`src/rtl/picc_tx_encoder.sv`:
```
// PICC -> PCD transmit encoder, ISO/IEC 14443-2 Type A (106 kbit/s).
// Manchester coding on an fc/16 subcarrier with on-off keying. A frame is
// a start-of-communication bit, the data bits, then one unmodulated
// end-of-communication bit. Every output is a flop driven from the
// next-state values, so each output matches the state and cnt of its own
// cycle without any combinational glitch.
module picc_tx_encoder #(
  parameter int SC_HALF_CYCLES = 8
) (
  input  logic clk,
  input  logic rst_n,
  input  logic in_bit,
  input  logic in_last,
  input  logic in_valid,
  output logic in_ready,
  output logic lm_out,
  output logic idle,
  output logic underrun
);

  localparam int BIT_PERIOD = 16 * SC_HALF_CYCLES;
  localparam int CW         = $clog2(BIT_PERIOD);

  localparam logic [CW-1:0] CNT_LAST  = CW'(BIT_PERIOD - 1);
  localparam logic [CW-1:0] CNT_HALF  = CW'(BIT_PERIOD / 2);
  localparam logic [CW-1:0] SC_PERIOD = CW'(2 * SC_HALF_CYCLES);
  localparam logic [CW-1:0] SC_HIGH   = CW'(SC_HALF_CYCLES);

  typedef enum logic [1:0] {
    ST_IDLE = 2'd0,
    ST_SOC  = 2'd1,
    ST_DATA = 2'd2,
    ST_EOC  = 2'd3
  } state_t;

  state_t          r_state;
  logic [CW-1:0]   r_cnt;
  logic            r_bit_q;
  logic            r_last_q;
  logic            r_lm;
  logic            r_idle;
  logic            r_ready;
  logic            r_underrun;

  state_t          w_state_nx;
  logic [CW-1:0]   w_cnt_nx;
  logic            w_bit_nx;
  logic            w_last_nx;
  logic            w_underrun_nx;
  logic            w_ready_nx;
  logic            w_at_end;

  // Load-modulation level for a given state, bit-cycle count and data bit.
  // Logic 1 and SOC modulate the first half-bit, logic 0 the second half.
  function automatic logic lm_value(input state_t st, input logic [CW-1:0] cnt,
                                    input logic data_bit);
    logic sc;
    logic first;
    sc    = ((cnt % SC_PERIOD) < SC_HIGH);
    first = (cnt < CNT_HALF);
    case (st)
      ST_SOC:  lm_value = first & sc;
      ST_DATA: lm_value = (data_bit ? first : ~first) & sc;
      default: lm_value = 1'b0;
    endcase
  endfunction

  assign w_at_end = (r_cnt == CNT_LAST);

  // Next-state, counter and bit-capture logic for the frame sequencer.
  always_comb begin
    w_state_nx    = r_state;
    w_cnt_nx      = r_cnt;
    w_bit_nx      = r_bit_q;
    w_last_nx     = r_last_q;
    w_underrun_nx = 1'b0;
    case (r_state)
      ST_IDLE: begin
        w_cnt_nx = '0;
        if (in_valid) begin
          w_state_nx = ST_SOC;
          w_bit_nx   = in_bit;
          w_last_nx  = in_last;
        end else begin
          w_state_nx = ST_IDLE;
        end
      end
      ST_SOC: begin
        if (w_at_end) begin
          w_state_nx = ST_DATA;
          w_cnt_nx   = '0;
        end else begin
          w_cnt_nx = r_cnt + CW'(1);
        end
      end
      ST_DATA: begin
        if (w_at_end) begin
          w_cnt_nx = '0;
          if (r_last_q) begin
            w_state_nx = ST_EOC;
          end else if (in_valid) begin
            // Next bit follows with no gap.
            w_bit_nx  = in_bit;
            w_last_nx = in_last;
          end else begin
            // Source ran dry: truncate the frame with a normal EOC.
            w_state_nx    = ST_EOC;
            w_underrun_nx = 1'b1;
          end
        end else begin
          w_cnt_nx = r_cnt + CW'(1);
        end
      end
      ST_EOC: begin
        if (w_at_end) begin
          w_state_nx = ST_IDLE;
          w_cnt_nx   = '0;
        end else begin
          w_cnt_nx = r_cnt + CW'(1);
        end
      end
      default: begin
        w_state_nx = ST_IDLE;
        w_cnt_nx   = '0;
      end
    endcase
  end

  // Ready is open in IDLE and on the last cycle of a non-final data bit.
  always_comb begin
    w_ready_nx = (w_state_nx == ST_IDLE) ||
                 ((w_state_nx == ST_DATA) && (w_cnt_nx == CNT_LAST) && !w_last_nx);
  end

  // State registers and registered outputs, derived from next-state values.
  always_ff @(posedge clk or negedge rst_n) begin
    if (!rst_n) begin
      r_state    <= ST_IDLE;
      r_cnt      <= '0;
      r_bit_q    <= 1'b0;
      r_last_q   <= 1'b0;
      r_lm       <= 1'b0;
      r_idle     <= 1'b1;
      r_ready    <= 1'b1;
      r_underrun <= 1'b0;
    end else begin
      r_state    <= w_state_nx;
      r_cnt      <= w_cnt_nx;
      r_bit_q    <= w_bit_nx;
      r_last_q   <= w_last_nx;
      r_lm       <= lm_value(w_state_nx, w_cnt_nx, w_bit_nx);
      r_idle     <= (w_state_nx == ST_IDLE);
      r_ready    <= w_ready_nx;
      r_underrun <= w_underrun_nx;
    end
  end

  assign lm_out   = r_lm;
  assign idle     = r_idle;
  assign in_ready = r_ready;
  assign underrun = r_underrun;

endmodule

```
`config.mk`:
```
export PLATFORM = ihp-sg13g2
export DESIGN_NAME = picc_tx_encoder
export DESIGN_NICKNAME = d
export VERILOG_FILES = /design/src/rtl/picc_tx_encoder.sv
export SDC_FILE = /design/constraint.sdc
export NUM_CORES = 1
export LEC_CHECK = 0
export ABC_AREA = 1
export BUFFER_PORTS_ARGS = -buffer_cell sg13g2_buf_4
export CAP_MARGIN = 20
export CORE_AREA = 22 22 85 88
export CTS_BUF_LIST = sg13g2_buf_4
export DETAILED_ROUTE_END_ITERATION = 12
export DIE_AREA = 0 0 107 110
export HOLD_SLACK_MARGIN = 0.12
export PLACE_DENSITY_LB_ADDON = 0.3
export RECOVER_POWER = 100
export SLEW_MARGIN = 20
export SYNTH_ARGS = -nofsm -noshare
export SYNTH_HDL_FRONTEND = slang
export SYNTH_SLANG_ARGS = --single-unit
```
`constraint.sdc`:
```
create_clock -name clk -period 1.2 [get_ports clk]
set_input_delay 0.06 -clock clk [delete_from_list [all_inputs] [get_ports clk]]
set_output_delay 0.06 -clock clk [all_outputs]
set_load 0.05 [all_outputs]
```
==> out/metrics.yaml <==
timing:
  grt_setup_unrepaired: "yes"
  final_critical_path_setup_slack_ns: -0.0112
  setup_violations: 1
  timing.max_slew.rel_slack: 0.912
  timing.final.crit_period_ns: 1.21
  fin_setup_tns_ns: -0.0112
  finalMaxSlewViolations: 0
  finalHoldViolations: 0
  worstMarginPinSlew_ns: 0.221
  fanout_violations: 0
  fin_worst_skew_ns: 0.00500
  clock.fmax_mhz: 826
  period_share: 1.01
grt:
  groute.usage.overall: 0.0284
  global_route_wire_length_before_repair_um: 3530
  first_global_vias: 618
  grt_max_degree: 8
  gr-total-overflow: 0
  antenna_found_initial: 0
detailed_routing:
  routed_via_density: 5.10
  detailed_routing_iterations_pass_1: 2
  residual_antenna_violating_net_count_after_detailed_routing: 0
  vias: 587
  drt_first_iter_violations: 18
  drt_drc_violations_left: 0
  avgRoutedWirePerCell_um: 18.1
  wirelength_um: 2080
pwr:
  switching_share: 0.135
  power.internal_mw: 0.813
  power.sequential.fraction: 0.687
  combPwrFrac: 0.026
  netSwitchingPower_mw: 0.127
  vdd_ir_drop_max_uv: 1090
  p_leak_nw: 158
  p_per_area_mw_per_mm2: 577
  power.share.clock: 0.287
setup_path:
  timing.critical_path.max_delay_family: "simple AND/OR/NAND/NOR gates"
  start_kind: "flip-flop"
  critical_path_peak_fanout: 5
  cp_data_required_time_ns: 1.26
  timing.critical_path.slowest_stage_cell: "sg13g2_dfrbpq_2"
  cp.buffers_inverters: 1
  setup.worst_path.class: "flip-flop to flip-flop"
  crit_path_max_incr_delay_ns: 0.19
  worstSetupStartpoint: "r_cnt[1]$_DFF_PN0_"
  crit_arrival_ns: 1.28
  end_kind: "flip-flop"
  cp_cell_sequence: "nand2_2 > nor2b_2 > nand3_1 > nor3_2 > nand2_1 > xnor2_1 > inv_2 > a21oi_2 > nand2_2 > nor2b_2"
  crit-reg2reg-launch: "r_cnt[1]$_DFF_PN0_"
place:
  io_buffers: 8
  gp_congestion: 0.464
  detailedPlacementHpwl_um: 1630
  pre_cts_slack_ns: -0.0701
  detailed_place.area_mm2: 0.00150
synth:
  synth_cells: 86
  synth_top_cells_by_area: "sg13g2_dfrbpq_1 56%, sg13g2_inv_1 7.8%, sg13g2_nand2_2 5.8%"
  area_share_of_the_largest_cell_type_after_synthesis: 0.556
  syn_area_mm2: 0.00132
  synthesis.yosys.warnings: 1
  synth_sequential_area_ratio: 0.556
  average_cell_area_after_synthesis_um2: 15.4
  netlist.top_cell.by_area: "sg13g2_dfrbpq_1"
  synth.distinct_cells: 17
  register_bit_count_reported_by_yosys: 15
  postSynthNetCount: 91
clock_tree:
  cts_max_path_bufs: 2
  clk_transition_reported_paths_ns: 0.04
  tritoncts.num_buffers: 5
  worst_skew_pair.late_latency_ns: 0.18
  tritoncts_clock_tree: "built"
  ctsHtreeMaxLevel: 2
  cts_sinks: 15
  clockRootBuffer: "sg13g2_buf_4"
finish:
  fillers: 264
  layout_commonest_cell: "sg13g2_inv_1"
  antenna_cells_inserted: 0
  area_growth_pct: 23.3
  finalInstanceArea_mm2: 0.00163
  layout-drive-gt1-share: 0.217
  commonest_non_fill_non_tap_cells_in_the_layout: "20 x sg13g2_inv_1, 17 x sg13g2_buf_1, 12 x sg13g2_dfrbpq_1"
  layout.nets: 121
  final_core_util: 0.404
die:
  die_width_um: 107
  io_count: 9
  coreArea_mm2: 0.00404
  fp.dieArea_mm2: 0.0118
  row_count: 17
  initial_core_util: 0.327
  fp.dieH_um: 110
  floorplan.tapcells: 0
hold_path:
  holdCritStartpoint: "in_bit"
  timing.hold.worst.class: "primary input to flip-flop"
outcome:
  run_status: "complete, but fails checks"
  violations: "negative setup slack"
run:
  cap_viol_max_count: 0
worst paths after layout:
kind	endpoint	slack [ns]	cells past startpoint
worst max-delay path	lm_out$_DFF_PN0_	-0.01	10
worst min register to register	r_cnt[4]$_DFF_PN0_	0.32	2
worst min-delay path	r_bit_q$_DFF_PN0_	0.22	7
worst max register to register	lm_out$_DFF_PN0_	-0.01	10
min in group asynchronous	lm_out$_DFF_PN0_	0.49	2
max in group asynchronous	r_cnt[0]$_DFF_PN0_	0.45	3
Yosys cell counts:
cell type        count
sg13g2_nand2_1       7
sg13g2_inv_2         1
sg13g2_nor2b_1       2
sg13g2_nand2_2       7
sg13g2_inv_1        19
sg13g2_nor2_2        1
sg13g2_nor2b_2       2
sg13g2_nor2_1        8
sg13g2_a21oi_1       2
sg13g2_nand3_1       7
sg13g2_nand4_1       1
sg13g2_o21ai_1       4
sg13g2_and2_1        1
sg13g2_nor3_1        6
sg13g2_xnor2_1       2
sg13g2_dfrbpq_1     15
sg13g2_nor3_2        1
layout make-up:
type / count / area (µm²) / area share
clock buffers: 5 / 72.6 / 0.0445
clock inverters: 1 / 5.44 / 0.00334
inverters: 20 / 111 / 0.0679
multi-input cells: 51 / 486 / 0.298
flip-flops and latches: 15 / 740 / 0.454
repair buffers: 23 / 216 / 0.132
routing by layer:
layer	track usage	vias up	wire [µm]
Metal3	0.0414	2	835
Metal2	0.0760	249	1240
Metal1	-	336	-
Metal5	0	-	0
Metal4	0	0	4
flip-flops by register name, indices dropped and copies added, names as in the netlist:
register  cells
idle          1
r_last_q      1
r_bit_q       1
in_ready      1
lm_out        1
r_state       2
underrun      1
r_cnt         7
logic make-up (layout without fill, tap and decap cells):
logic type | Yosys count | in the layout | share of synthesized area
buffers and inverters | 20 | 49 | 0.0837
AOI/OAI and AO/OA | 6 | 6 | 0.0412
and+or+nand+nor | 43 | 43 | 0.298
xor gates and xnor gates | 2 | 2 | 0.0219
DFF | 15 | 15 | 0.556
worst min-delay path, cell delays in order:
cell and delay [ns]:
sg13g2_buf_4 0.06, sg13g2_nand2_1 0.04, sg13g2_o21ai_1 0.04, sg13g2_inv_1 0.04, sg13g2_nand2_2 0.05, sg13g2_nand2_2 0.05, sg13g2_inv_1 0.03
repair_timing:
action                     in CTS  in global routing
hold endpoints to repair        5                  0
gates resized for setup         4                  1
gates cloned                    0                  0
pin swaps                       6                  4
setup buffers                   4                  1
hold buffers                    3                  0
setup endpoints to repair       1                  7
through the flow:
stage / hold slack [ns] / instances / total power, mW
finish: 0.216 / 115 / 0.941
global route: 0.233 / 115 / 0.969
CTS: 0.211 / 115 / 0.950
detailed placement: 0.225 / 102 / 0.670
global placement: 0.220 / 102 / 0.670
floorplan: 0.118 / 86 / 0.654
power by group through the flow:
stage	clock network, mW	logic, mW	registers, mW
after CTS	0.279	0.0259	0.646
after global routing	0.297	0.0265	0.646
after global placement	0	0.0191	0.650
after floorplan	0	0.00296	0.651
final	0.270	0.0241	0.646
after detailed placement	0	0.0198	0.650
No activity file was read; power rests on OpenSTA's default activity.
